File: src/rtl/tick_prescaler.sv
// tick_prescaler: programmable clock-enable prescaler feeding the toggle-enable
// input of a div2 stage. Emits a one-cycle T pulse every Neff enabled cycles,
// where Neff = (div == 0) ? 1 : div. A new divisor is staged in a shadow
// register and only becomes active on a wrap edge, so the toggle stage never
// sees a short or partial period.
module tick_prescaler #(
   parameter int WIDTH       = 16,
   parameter int DEFAULT_DIV = 2
) (
   input  logic             clk,
   input  logic             CLR,
   input  logic             en,
   input  logic [WIDTH-1:0] div_in,
   input  logic             div_load,
   output logic             T,
   output logic             pending,
   output logic [WIDTH-1:0] cnt
);

   localparam logic [WIDTH-1:0] DIV_RST = WIDTH'(DEFAULT_DIV);
   localparam logic [WIDTH-1:0] ONE     = WIDTH'(1);

   logic [WIDTH-1:0] cnt_q,     cnt_d;
   logic [WIDTH-1:0] div_q,     div_d;
   logic [WIDTH-1:0] shadow_q,  shadow_d;
   logic             pending_q, pending_d;
   logic             t_q,       t_d;

   logic [WIDTH-1:0] neff;
   logic             wrap;

   // Next-state logic: count, wrap, divisor hand-over and shadow capture.
   always_comb begin
      // NOTE: every variable gets a default before any branch, so no path
      // leaves one unassigned and no latch is inferred.
      cnt_d     = cnt_q;
      div_d     = div_q;
      shadow_d  = shadow_q;
      pending_d = pending_q;
      t_d       = 1'b0;

      // A divisor of zero is legal and behaves as one.
      neff = (div_q == '0) ? ONE : div_q;
      wrap = (cnt_q == neff - ONE);

      if (en) begin
         if (wrap) begin
            cnt_d = '0;
            t_d   = 1'b1;
            // The new divisor governs the period that starts at this edge;
            // cnt restarts at 0, so the compare can never be overshot.
            if (pending_q) begin
               div_d     = shadow_q;
               pending_d = 1'b0;
            end
         end else begin
            cnt_d = cnt_q + ONE;
         end
      end

      // Capture comes last: a load coinciding with a wrap keeps pending set,
      // because the wrap above consumed the previous shadow value.
      if (div_load) begin
         shadow_d  = div_in;
         pending_d = 1'b1;
      end
   end

   // State registers with asynchronous clear back to the default divisor.
   always_ff @(posedge clk or posedge CLR) begin
      if (CLR) begin
         cnt_q     <= '0;
         div_q     <= DIV_RST;
         shadow_q  <= DIV_RST;
         pending_q <= 1'b0;
         t_q       <= 1'b0;
      end else begin
         // NOTE: non-blocking assignments here so every register samples the
         // pre-edge values computed above, independent of statement order.
         cnt_q     <= cnt_d;
         div_q     <= div_d;
         shadow_q  <= shadow_d;
         pending_q <= pending_d;
         t_q       <= t_d;
      end
   end

   assign T       = t_q;
   assign pending = pending_q;
   assign cnt     = cnt_q;

endmodule

File: config.mk
export PLATFORM = asap7
export DESIGN_NAME = tick_prescaler
export DESIGN_NICKNAME = d
export VERILOG_FILES = /design/src/rtl/tick_prescaler.sv
export SDC_FILE = /design/constraint.sdc
export NUM_CORES = 1
export LEC_CHECK = 0
export ABC_AREA = 0
export BUFFER_PORTS_ARGS = -buffer_cell BUFx2_ASAP7_75t_R
export CORE_MARGIN = 2.5
export CORE_UTILIZATION = 45
export CORNER = TC
export DETAILED_ROUTE_END_ITERATION = 12
export PLACE_DENSITY_LB_ADDON = 0.3
export RECOVER_POWER = 100
export SYNTH_ARGS = -nofsm -noshare
export SYNTH_HDL_FRONTEND = slang
export SYNTH_SLANG_ARGS = --single-unit
export TNS_END_PERCENT = 30
File: constraint.sdc
# times in ps, capacitances in fF
create_clock -name clk -period 540 [get_ports clk]
set_clock_uncertainty 15 [all_clocks]
set_input_delay 54 -clock clk [delete_from_list [all_inputs] [get_ports clk]]
set_output_delay 54 -clock clk [all_outputs]
set_load 2 [all_outputs]
# After elaboration in Yosys (flattened, before gate mapping)
# Cells that the tools add are included.
# W data, S select, Z words.
word_totals:
  register_bits: 50
  input_bits: 20
  output_inout_bits: 18
  elab_cells: 20
op_classes:
  n_addsub: 2
  n_eq_ne: 1
  mux: 7
  n_reduce_logical: 5
ops:
  columns: ["op", "n"]
  rows:
  - ["$mux W16", 2]
  - ["$add A16 B1 Y16 const B", 1]
  - ["$eq A16 B16 Y1", 1]
  - ["$logic_not A16 Y1", 1]
  - ["$sub A16 B1 Y16 const B", 1]
  - ["$mux W1", 5]
  - ["$reduce_bool A2 Y1", 2]
  - ["$reduce_and A3 Y1", 1]
  - ["$reduce_and A2 Y1", 1]

# Longest topological paths before layout
# Gate-level depths: netlist of run 1.
logic_depth:
  depth_word: 7
  ltp_mapped: 11
  mapped_depth_nobuf: 8

# Worst setup path before layout of run 1
# OpenSTA, ideal clock, no wires.
synth_timing:
  path_kind: "flip-flop to flip-flop"
  start: "register div_q[10]"
  end: "register div_q[7]"
  setup_ps: 26.5
  arrival_ps: 380.9
  required_ps: 498.5
  setup_slack_ps: 117.6
  stages_incl_launch_ff: 11
  n_path_buf: 3
  period_less_slack_ps: 422.4
  path_cell_list: "DFFASRHQNx1 -> AND5x2 -> BUFx6f -> AND3x1 -> AND4x1 -> XNOR2x2 -> OR4x1 -> OR4x1 -> BUFx6f -> BUFx12f -> AOI21x1"
synth_via:
  elab_chain_len: 5
synth_rtl:
  columns: ["element", "line", "source"]
  rows:
  - ["start: declaration", "24", "logic [WIDTH-1:0] div_q, div_d;"]
  - ["start signal: assignment", "81", "div_q <= div_d;"]
  - ["$logic_not A16 Y1", "43", "neff = (div_q == '0) ? ONE : div_q;"]
  - ["$mux W16 *", "43", null]
  - ["$sub A16 B1 Y16 *", "44", "wrap = (cnt_q == neff - ONE);"]
  - ["$eq A16 B16 Y1 *", "44", null]
  - ["$reduce_and A3 Y1 (no line) *", null, null]
# Every way passes the cells marked *; elsewhere a longest branch is shown, timed or not.
# A chain may end at the register's enable or synchronous reset.

# Final worst setup path of run 1
layout_timing:
  start: "register div_q[0]"
  end: "register div_q[13]"
# The elaborated chain is that of the path after synthesis.

==> results of run 1 <==
[sequential cells by signal (all words and copies together), names as in the netlist]
signal	flops
div_q	16
pending	1
T	1
shadow_q	16
cnt	16
[power groups by stage]
stage	clock [mW]	sequential [mW]	combinational [mW]
4_1_cts	0.0570	0.130	0.110
3_5_place_dp	0	0.134	0.108
2_1_floorplan	0	0.127	0.0915
6_report	0.0555	0.130	0.109
3_3_place_gp	0	0.133	0.107
5_1_grt	0.0596	0.132	0.116
[metrics by stage]
stage                     worst slack [ps]  hold WS [ps]  power, mW  instances
final                                 54.1          4.37      0.295        490
after global routing                  42.6       0.00161      0.307        490
after CTS                             67.7          2.13      0.298        490
after detailed placement              74.7          52.4      0.242        464
after global placement                81.5          51.4      0.240        464
after floorplan                        118          44.4      0.219        371
[worst max-delay path: cells and delay by family, from the launching register on]
| kind | cells | cell delay (ps) |
|---|---|---|
| AOI/OAI and AO/OA | 1 | 21 |
| xor gates and xnor gates | 1 | 40 |
| buffers and inverters | 1 | 48 |
| DFF | 1 | 93 |
| and+or+nand+nor | 5 | 244 |
[repair_timing]
item | 4_1_cts | 5_1_grt
endpoints found under the hold margin | 40 | 0
hold buffers | 18 | 0
setup buffers | 0 | 0
[Yosys cell counts, types with 5 or more instances]
| cell type | number | area [um2] |
|---|---|---|
| OR3x1_ASAP7_75t_R | 7 | 0.612 |
| AND2x2_ASAP7_75t_R | 14 | 1.22 |
| OA211x2_ASAP7_75t_R | 5 | 0.583 |
| NOR2x1_ASAP7_75t_R | 5 | 0.437 |
| XNOR2x2_ASAP7_75t_R | 22 | 3.53 |
| AND4x1_ASAP7_75t_R | 28 | 2.86 |
| BUFx3_ASAP7_75t_R | 8 | 0.700 |
| AOI21x1_ASAP7_75t_R | 22 | 2.57 |
| OR2x2_ASAP7_75t_R | 5 | 0.437 |
| OAI21x1_ASAP7_75t_R | 6 | 0.700 |
| NOR3x1_ASAP7_75t_R | 5 | 0.802 |
| AND3x1_ASAP7_75t_R | 18 | 1.57 |
| OR4x1_ASAP7_75t_R | 8 | 0.816 |
| INVx1_ASAP7_75t_R | 26 | 1.14 |
| BUFx2_ASAP7_75t_R | 8 | 0.583 |
| OA21x2_ASAP7_75t_R | 23 | 2.35 |
| NAND2x1_ASAP7_75t_R | 28 | 2.45 |
| DFFASRHQNx1_ASAP7_75t_R | 50 | 19.0 |
| XOR2x2_ASAP7_75t_R | 5 | 0.802 |
[cell type report]
| cell class | instances | area (um2) | area share |
|---|---|---|---|
| clock buffers | 5 | 0.365 | 0.00668 |
| clock inverters | 3 | 0.569 | 0.0104 |
| inverters | 27 | 1.20 | 0.0219 |
| multi-input cells | 223 | 24.9 | 0.457 |
| flip-flops and latches | 50 | 19.0 | 0.347 |
| well taps | 74 | 2.16 | 0.0395 |
| tie cells | 50 | 2.19 | 0.0401 |
| repair buffers | 58 | 4.24 | 0.0777 |
[cells by family (layout without fill, tap and decap cells)]
family / after synthesis / after routing
simple gates: 131 / 131
flops: 50 / 50
compound gates: 65 / 65
xor+xnor: 27 / 27
buf+inv: 48 / 93
other cells: 1 / 50
[worst max-delay path by stage]
stage	startpoint	to	slack, ps
global route	div_q[0]$_DFFE_PP0P_	div_q[11]$_DFFE_PP0P_	43
detailed placement	div_q[0]$_DFFE_PP0P_	div_q[0]$_DFFE_PP0P_	75
floorplan	div_q[10]$_DFFE_PP0P_	div_q[7]$_DFFE_PP0P_	118
finish	div_q[0]$_DFFE_PP0P_	div_q[13]$_DFFE_PP0P_	54
global placement	div_q[0]$_DFFE_PP0P_	div_q[5]$_DFFE_PP0P_	81
CTS	div_q[0]$_DFFE_PP0P_	div_q[10]$_DFFE_PP0P_	68
[per-layer routing]
metal	routed length, um	vias to the layer above	GRT usage
M1	-	1257	-
M2	358	1789	0.106
M3	414	151	0.0905
M4	104	13	0.0232
M5	11	0	0.00885
M6	0	0	0
M7	0	-	0
==> summary.txt, run 1 <==
Critical path
  – Maximum fanout count along the critical path: 16
  – Critical path startpoint category: flip-flop
  – Critical path required time: 566 ps
  – CP Cell Sequence: AND4x1 -> AND3x1 -> AND4x1 -> XNOR2x2 -> OR4x1 -> OR4x1 -> BUFx2 -> AOI21x1
  – Critical path endpoint category: flip-flop
  – Setup slack of the most critical reg-to-reg path: 54 ps
  – Worst r2r dst: div_q[13]$_DFFE_PP0P_
  – Signal arrival time at the worst endpoint: 512 ps
  – Critical Setup Path Class: reg -> reg
  – Crit path max-delay cell type: DFFASRHQNx1_ASAP7_75t_R
  – Worst path max stage delay: 93 ps
  – Worst reg2reg path depth: 8
  – Launch point of the worst reg-to-reg path: div_q[0]$_DFFE_PP0P_

Clock network
  – CTS HTree Levels: 2
  – Clock root buffer: BUFx2_ASAP7_75t_R
  – Buffer depth of the longest clock path: 2
  – Number of buffers added by the clock tree synthesis step: 5
  – TritonCTS clock tree: done
  – Clock insertion delay at the later pin of the skew report: about 63 ps
  – CTS Sinks: 50
  – Clock transition at the register clock pins on the worst setup and hold paths after CTS: 52 ps
  – Post-cts resize count: 0

Finish
  – Top library cells by usage in the layout, fill and taps aside: 62 x BUFx2_ASAP7_75t_R, 50 x DFFASRHQNx1_ASAP7_75t_R, 50 x TIEHIx1_ASAP7_75t_R, 28 x AND4x1_ASAP7_75t_R, 28 x NAND2x1_ASAP7_75t_R
  – Most common library cell in the layout ignoring fill and taps: BUFx2_ASAP7_75t_R
  – Fillcell total: 557
  – Final core utilization: 0.536
  – Diode count: 0
  – Design area: 54.6 um2
  – Share of post-route cells with drive strength above 1: 0.346
  – Final net count: 435
  – Area added between synthesis and finish: 15.5%

Synth
  – Number of warnings printed during yosys synthesis: 1
  – Combinational family with the most area after synthesis: simple AND/OR/NAND/NOR gates
  – Post-Synthesis Cells: 322
  – Synthesis-stage register bit count: 50
  – Syn Area/Cell: between 0.1 and 0.15 um2
  – Synth async-reset ratio: 1.00
  – Dominant synthesized flop cell: DFFASRHQNx1_ASAP7_75t_R
  – Count of unique library cells instantiated by Yosys: 33
  – Adder-cell share of the synthesized area: 0
  – Area fraction in and, or, nand and nor cells after synthesis: 0.280
  – Proportion of synthesized chip area in sequential cells: 0.401
  – Xor-xnor portion of the synthesized cell area: 0.0916
  – Post-synth design cell area: 47.3 um2
  – Complex-gate fraction of the synthesized area: 0.156

Routing
  – Post-route antenna net violation count: 0
  – Average wire length per cell after detail routing: 1.81 um
  – Pre-Repair DR Iteration Count: 3
  – Total wire length: about 890 um
  – Overall via count from detail_route: 3210
  – Via-per-instance ratio: 6.55
  – Post-detailed-route DRC marker count: 0
  – Initial drt markers: 65

Place
  – Port Buffers: 37
  – Area of placed instances: 52.4 um2
  – Hpwl dp: roughly 700 um
  – Placer congestion estimate: 0.580

Power and ir drop
  – Internal power contribution: around 0.18 mW
  – Peak ir drop on the vdd network: 0.00262 V
  – Combinational Power Share: 0.370
  – Psw: ~0.11 mW
  – Power density relative to cell area: between 5000 and 6000 nW/um2
  – Relative contribution of the clock network to total power: 0.189
  – Switching Fraction: 0.373
  – Leakage power total: approximately 38 nW
  – Sequential Power Share: 0.442

Timing
  – Tmin final: between 400 and 500 ps
  – Period utilisation layout: 0.900
  – Relative slew slack: 0.191
  – Final Hold Fails: 0
  – Final setup violation count: 0
  – Fmax: 2.06 GHz
  – Max Slew Vio Count: 0
  – RSZ-0062 raised after global routing: no
  – Transition time at the pin with the least slew margin: 259 ps
  – Sum of negative setup slack: 0 ps

GRT
  – Vias in the first global route: 2887
  – Total overflow reported by the global router: 0
  – GRT Total Usage: 0.0469
  – First-pass GRT wire length: 1440 um
  – Pin count of the biggest net entering global routing: 33

Floorplanning
  – FP Rows: 37
  – Die Outline Area: 233 um2
  – Top-level I/O count: 38
  – Height of the chip: 15.2 um
  – Horizontal extent of the die: approximately 15 um
  – Core box area: 102 um2
  – Initial cell density of the core: 0.464

Run status
  – Status: finished clean

Worst hold path
  – Hold Path Stages: 3
  – Min-Delay Endpoint: pending$_DFFE_PP0P_
  – Hold Path Class: in -> reg
  – Min-Delay Startpoint: div_load

Job
  – Max-capacitance violation count: 0
Note: power is estimated with default switching activity, not from simulation.
==> inputs of run 2 (changes only) <==
BUFFER_PORTS_ARGS = -buffer_cell BUFx4_ASAP7_75t_R   (was -buffer_cell BUFx2_ASAP7_75t_R)
==> run 2 against run 1 <==
Against the previous run: wire length is 1.0% higher; non-clock buffer count is 1 lower; critical path depth stayed put; fmax is 0.37% lower; worst hold slack better by 10 ps; cell area is 1.2% higher; clock power is 12% lower; critical path type unchanged; total power is 0.40% higher; largest cell class unchanged; final cell count is 0.20% lower; flip-flop and latch count stayed put; clock-buffer cell count is 1 higher.
==> summary.txt, run 2 (synthesized netlist as in run 1, its figures left out) <==
GRT
  – Total overflow reported by the global router: 0
  – Pin count of the biggest net entering global routing: 33
  – First-pass GRT wire length: 1450 um
  – Vias in the first global route: 2905
  – GRT Total Usage: 0.0470

Timing
  – Sum of negative setup slack: 0 ps
  – Final Hold Fails: 0
  – Max Slew Vio Count: 0
  – RSZ-0062 raised after global routing: no
  – Transition time at the pin with the least slew margin: 256 ps
  – Tmin final: 488 ps
  – Final setup violation count: 0
  – Fmax: roughly 2.1 GHz
  – Period utilisation layout: 0.903
  – Relative slew slack: 0.202
  – Worst Slack Setup Final: 52.3 ps

Critical path
  – Worst r2r dst: div_q[7]$_DFFE_PP0P_
  – Worst path max stage delay: 93 ps
  – Combined buffer and inverter count along the critical path: 1
  – Launch point of the worst reg-to-reg path: div_q[0]$_DFFE_PP0P_
  – Crit path max-delay cell type: DFFASRHQNx1_ASAP7_75t_R
  – Maximum fanout count along the critical path: 16
  – Levels on crit path: 8
  – Signal arrival time at the worst endpoint: 511 ps
  – CP Cell Sequence: AND4x1 -> AND3x1 -> AND4x1 -> XNOR2x2 -> OR4x1 -> OR4x1 -> BUFx2 -> AOI21x1
  – Setup slack of the most critical reg-to-reg path: 52 ps
  – Critical path endpoint category: flip-flop
  – Critical path startpoint category: flip-flop
  – Worst reg2reg path depth: 8
  – Critical path required time: 563 ps
  – Critical Setup Path Class: reg -> reg
  – Dominant delay contributor by cell family on the critical path: simple AND/OR/NAND/NOR gates

Routing
  – Initial drt markers: 70
  – Via-per-instance ratio: 6.57
  – Average wire length per cell after detail routing: 1.83 um
  – Post-detailed-route DRC marker count: 0
  – Overall via count from detail_route: 3213
  – Pre-Repair DR Iteration Count: 3
  – Post-route antenna net violation count: 0
  – Total wire length: around 900 um

Floorplanning
  – FP Rows: 37
  – Top-level I/O count: 38
  – Core box area: 102 um2
  – Die Outline Area: between 200 and 250 um2
  – Initial cell density of the core: 0.464
  – Horizontal extent of the die: about 15 um
  – Height of the chip: 15.2 um

Clock network
  – Number of buffers inserted to repair setup after CTS: 0
  – Number of buffers added by the clock tree synthesis step: 5
  – Clock transition at the register clock pins on the worst setup and hold paths after CTS: 47 ps
  – CTS HTree Levels: 2
  – TritonCTS clock tree: done
  – Clock root buffer: BUFx2_ASAP7_75t_R
  – Clock insertion delay at the later pin of the skew report: 59 ps
  – CTS Sinks: 50
  – Buffer depth of the longest clock path: 2

Finish
  – Top library cells by usage in the layout, fill and taps aside: 50 x DFFASRHQNx1_ASAP7_75t_R, 50 x TIEHIx1_ASAP7_75t_R, 37 x BUFx4_ASAP7_75t_R, 28 x AND4x1_ASAP7_75t_R, 28 x NAND2x1_ASAP7_75t_R
  – Area added between synthesis and finish: 16.9%
  – Diode count: 0
  – Share of post-route cells with drive strength above 1: 0.345
  – Final net count: approximately 430
  – Fillcell total: 522

Place
  – Hpwl dp: 702 um
  – Placer congestion estimate: between 0.5 and 0.6
  – Place WS: approximately 74 ps
  – Port Buffers: 37

Worst hold path
  – Hold Path Class: in -> reg
  – Min-Delay Endpoint: pending$_DFFE_PP0P_
  – Hold Path Stages: 3
  – Min-Delay Startpoint: div_load

Power and ir drop
  – Leakage power total: 39.7 nW
  – Peak ir drop on the vdd network: about 0.0034 V
  – Power density relative to cell area: 5350 nW/um2

Run status
  – Status: finished clean

Job
  – Max-capacitance violation count: 0
run 2: worst max path at each step:
stage / start / endpoint / slack, ps
finish: div_q[0]$_DFFE_PP0P_ / div_q[7]$_DFFE_PP0P_ / 52
global route: div_q[0]$_DFFE_PP0P_ / div_q[7]$_DFFE_PP0P_ / 43
CTS: div_q[0]$_DFFE_PP0P_ / div_q[13]$_DFFE_PP0P_ / 68
detailed placement: div_q[0]$_DFFE_PP0P_ / div_q[7]$_DFFE_PP0P_ / 74
global placement: div_q[0]$_DFFE_PP0P_ / div_q[5]$_DFFE_PP0P_ / 79
floorplan: div_q[10]$_DFFE_PP0P_ / div_q[7]$_DFFE_PP0P_ / 118
run 2: worst reg2reg max path: stages (launching register included):
cell and delay, ps:
DFFASRHQNx1_ASAP7_75t_R 93, AND4x1_ASAP7_75t_R 86, AND3x1_ASAP7_75t_R 47, AND4x1_ASAP7_75t_R 35, XNOR2x2_ASAP7_75t_R 40, OR4x1_ASAP7_75t_R 40
OR4x1_ASAP7_75t_R 39, BUFx2_ASAP7_75t_R 48, AOI21x1_ASAP7_75t_R 26
run 2: final cells by class:
type | instances | area (um2) | share of cell area
Inverter | 27 | 1.20 | 0.0216
Clock inverter | 2 | 0.160 | 0.00290
Clock buffer | 6 | 0.437 | 0.00791
Sequential cell | 50 | 19.0 | 0.343
Tie cell | 50 | 2.19 | 0.0396
Tap cell | 74 | 2.16 | 0.0390
Multi-Input combinational cell | 223 | 24.9 | 0.451
Timing Repair Buffer | 57 | 5.25 | 0.0950
run 2: routing by layer:
layer  vias up  share of wire  GRT usage  wire length (um)
M1        1255              -          -                 -
M2        1771           0.41      0.109               369
M3         174           0.47     0.0905               421
M4          13           0.11     0.0220                96
M5           0          0.011    0.00746                10
M6           0              0          0                 0
M7           -              0          0                 0
run 2: what timing repair did:
action | in CTS | in global routing
gates resized for setup | 0 | 0
hold buffers | 13 | 4
hold endpoints to repair | 13 | 4
run 2: power by group:
group,switching (mW),total [mW],internal [mW]
sequential,0.0211,0.130,0.109
clock,0.0360,0.0490,0.0130
combinational,0.0477,0.117,0.0690
total,0.105,0.296,0.191
run 2: through the flow:
stage                util  cells  area, um2  total power, mW  hold WS [ps]
finish              0.542    489       55.3            0.296          14.7
global placement    0.525    464       53.5            0.248          52.1
CTS                 0.540    485       55.0            0.298       0.00554
floorplan               -    371       49.4            0.219          44.4
global route        0.542    489       55.3            0.308          12.2
detailed placement  0.525    464       53.5            0.250          53.1
==> inputs of run 3 (changes only) <==
CORE_UTILIZATION = 60   (was 45)
==> run 3 against run 2 <==
Against the previous run: the run now ends with max-slew violations unresolved; largest power group unchanged; via count up 3.4%; utilization grew 18 points; highest routed layer unchanged; non-clock buffer count is 1 lower; critical path depth stayed put; final cell count decreased by 2.2%.
==> summary.txt, run 3 (synthesized netlist as in run 1, its figures left out) <==
Clock network
  – Clock insertion delay at the later pin of the skew report: 62 ps
  – Post-cts resize count: 0
  – CTS HTree Levels: 2
  – Count of hold buffers inserted by post-cts repair: 17
  – Buffer depth of the longest clock path: 2
  – Number of buffers added by the clock tree synthesis step: 5
  – TritonCTS clock tree: done
  – Number of buffers inserted to repair setup after CTS: 0
  – CTS Sinks: 50
  – Clock root buffer: BUFx2_ASAP7_75t_R
  – Clock transition at the register clock pins on the worst setup and hold paths after CTS: 55 ps

Critical path
  – Setup slack of the most critical reg-to-reg path: 52 ps
  – Maximum fanout count along the critical path: 16
  – Launch point of the worst reg-to-reg path: div_q[0]$_DFFE_PP0P_
  – Critical path startpoint category: flip-flop
  – Critical Setup Path Class: reg -> reg
  – Signal arrival time at the worst endpoint: 513 ps
  – Worst r2r dst: div_q[14]$_DFFE_PP0P_
  – Worst reg2reg path depth: 8
  – CP startpoint: div_q[0]$_DFFE_PP0P_
  – Critical path endpoint category: flip-flop
  – Critical path required time: between 500 and 600 ps

Routing
  – Post-detailed-route DRC marker count: 0
  – Overall via count from detail_route: 3321
  – Total wire length: roughly 900 um
  – Via-per-instance ratio: 6.95
  – Pre-Repair DR Iteration Count: 4
  – Post-route antenna net violation count: 0
  – Average wire length per cell after detail routing: 1.89 um
  – Initial drt markers: 139

GRT
  – First-pass GRT wire length: 1480 um
  – Total overflow reported by the global router: 0
  – GRT Total Usage: 0.0570
  – Vias in the first global route: between 3000 and 4000
  – Pin count of the biggest net entering global routing: 51

Floorplanning
  – Horizontal extent of the die: 13.9 um
  – Top-level I/O count: 38
  – Die Outline Area: 193 um2
  – Initial cell density of the core: 0.622
  – FP Rows: 32
  – Height of the chip: 13.9 um
  – Core box area: 76.0 um2

Power and ir drop
  – Power density relative to cell area: 5490 nW/um2
  – Peak ir drop on the vdd network: 0.00201 V
  – Leakage power total: about 40 nW

Timing
  – Sum of negative setup slack: 0 ps
  – Fmax: 2.05 GHz
  – Final Hold Fails: 0
  – Period utilisation layout: 0.903
  – Final setup violation count: 0
  – Relative slew slack: -0.323
  – Tmin final: 488 ps
  – Max Slew Vio Count: 51
  – Transition time at the pin with the least slew margin: 423 ps
  – RSZ-0062 raised after global routing: no

Worst hold path
  – Min-Delay Startpoint: div_in[11]
  – Hold Path Class: in -> reg
  – Hold Path Stages: 3
  – Min-Delay Endpoint: shadow_q[11]$_DFFE_PP0P_

Finish
  – Final net count: 433
  – Non-filler instance count after layout: 478
  – Top library cells by usage in the layout, fill and taps aside: 50 x DFFASRHQNx1_ASAP7_75t_R, 50 x TIEHIx1_ASAP7_75t_R, 37 x BUFx4_ASAP7_75t_R, 28 x AND4x1_ASAP7_75t_R, 28 x NAND2x1_ASAP7_75t_R
  – Area added between synthesis and finish: 16.9%
  – Share of post-route cells with drive strength above 1: 0.343
  – Diode count: 0

Run status
  – Status: finished with violations
  – Violated checks: max-slew violations

Place
  – Placer congestion estimate: 0.622
  – Cell Count Post-Placement: 453
  – Port Buffers: 37
  – Hpwl dp: 690 um

Job
  – Max-capacitance violation count: 0
## run 3: cell count changes in the layout (fill, tap and decap cells not counted)
| cell | before | now |
|---|---|---|
| BUFx2_ASAP7_75t_R | 25 | 23 |
| CKINVDCx6p67_ASAP7_75t_R | 0 | 1 |
| INVx3_ASAP7_75t_R | 1 | 0 |
| INVx4_ASAP7_75t_R | 1 | 0 |
| INVx5_ASAP7_75t_R | 0 | 1 |
| INVx6_ASAP7_75t_R | 0 | 1 |
## run 3: layout make-up
type                            count  area [um2]
Sequential cell                    50        19.0
Tap cell                           64        1.87
Multi-Input combinational cell    223        24.9
Inverter                           27        1.20
Tie cell                           50        2.19
Timing Repair Buffer               56        5.18
Clock inverter                      3       0.569
Clock buffer                        5       0.365
Fill cell                         400        20.8
## run 3: worst max-delay path: stages, from the launching register on
cell and delay (ps):
DFFASRHQNx1_ASAP7_75t_R 93, AND4x1_ASAP7_75t_R 87, AND3x1_ASAP7_75t_R 48, AND4x1_ASAP7_75t_R 34, XNOR2x2_ASAP7_75t_R 39, OR4x1_ASAP7_75t_R 40, OR4x1_ASAP7_75t_R 38, BUFx2_ASAP7_75t_R 47
AOI21x1_ASAP7_75t_R 22
## run 3: worst max-delay path by stage
| stage | endpoint | slack [ps] | cells after the start |
|---|---|---|---|
| finish | div_q[14]$_DFFE_PP0P_ | 52 | 8 |
| global route | div_q[14]$_DFFE_PP0P_ | 39 | 8 |
| floorplan | div_q[7]$_DFFE_PP0P_ | 118 | 10 |
| global placement | div_q[8]$_DFFE_PP0P_ | 82 | 8 |
| CTS | div_q[13]$_DFFE_PP0P_ | 69 | 8 |
| detailed placement | div_q[11]$_DFFE_PP0P_ | 74 | 8 |
## run 3: through the flow
step	hold slack, ps	power, mW	utilization	setup WS (ps)	area (um2)
floorplan	44.4	0.219	-	118	49.4
CTS	10.6	0.303	0.727	69.3	55.3
finish	11.6	0.303	0.726	52.3	55.2
global route	7.45	0.314	0.726	39.0	55.2
global placement	53.4	0.248	0.698	82.3	53.1
detailed placement	53.5	0.249	0.698	74.1	53.1
## run 3: routing by layer
layer	up-vias	share of wire	wire length [um]	global-route usage
M7	-	0	0	0
M6	0	0	0	0
M5	0	0.042	38	0.0176
M4	40	0.12	104	0.0236
M3	218	0.53	477	0.122
M2	1810	0.31	282	0.114
M1	1253	-	-	-
## run 3: power by group
group	internal (mW)	leakage (nW)	switching (mW)
Clock	0.0141	0.799	0.0413
Combinational	0.0689	29.7	0.0485
Sequential	0.109	9.36	0.0211
Total	0.192	39.8	0.111
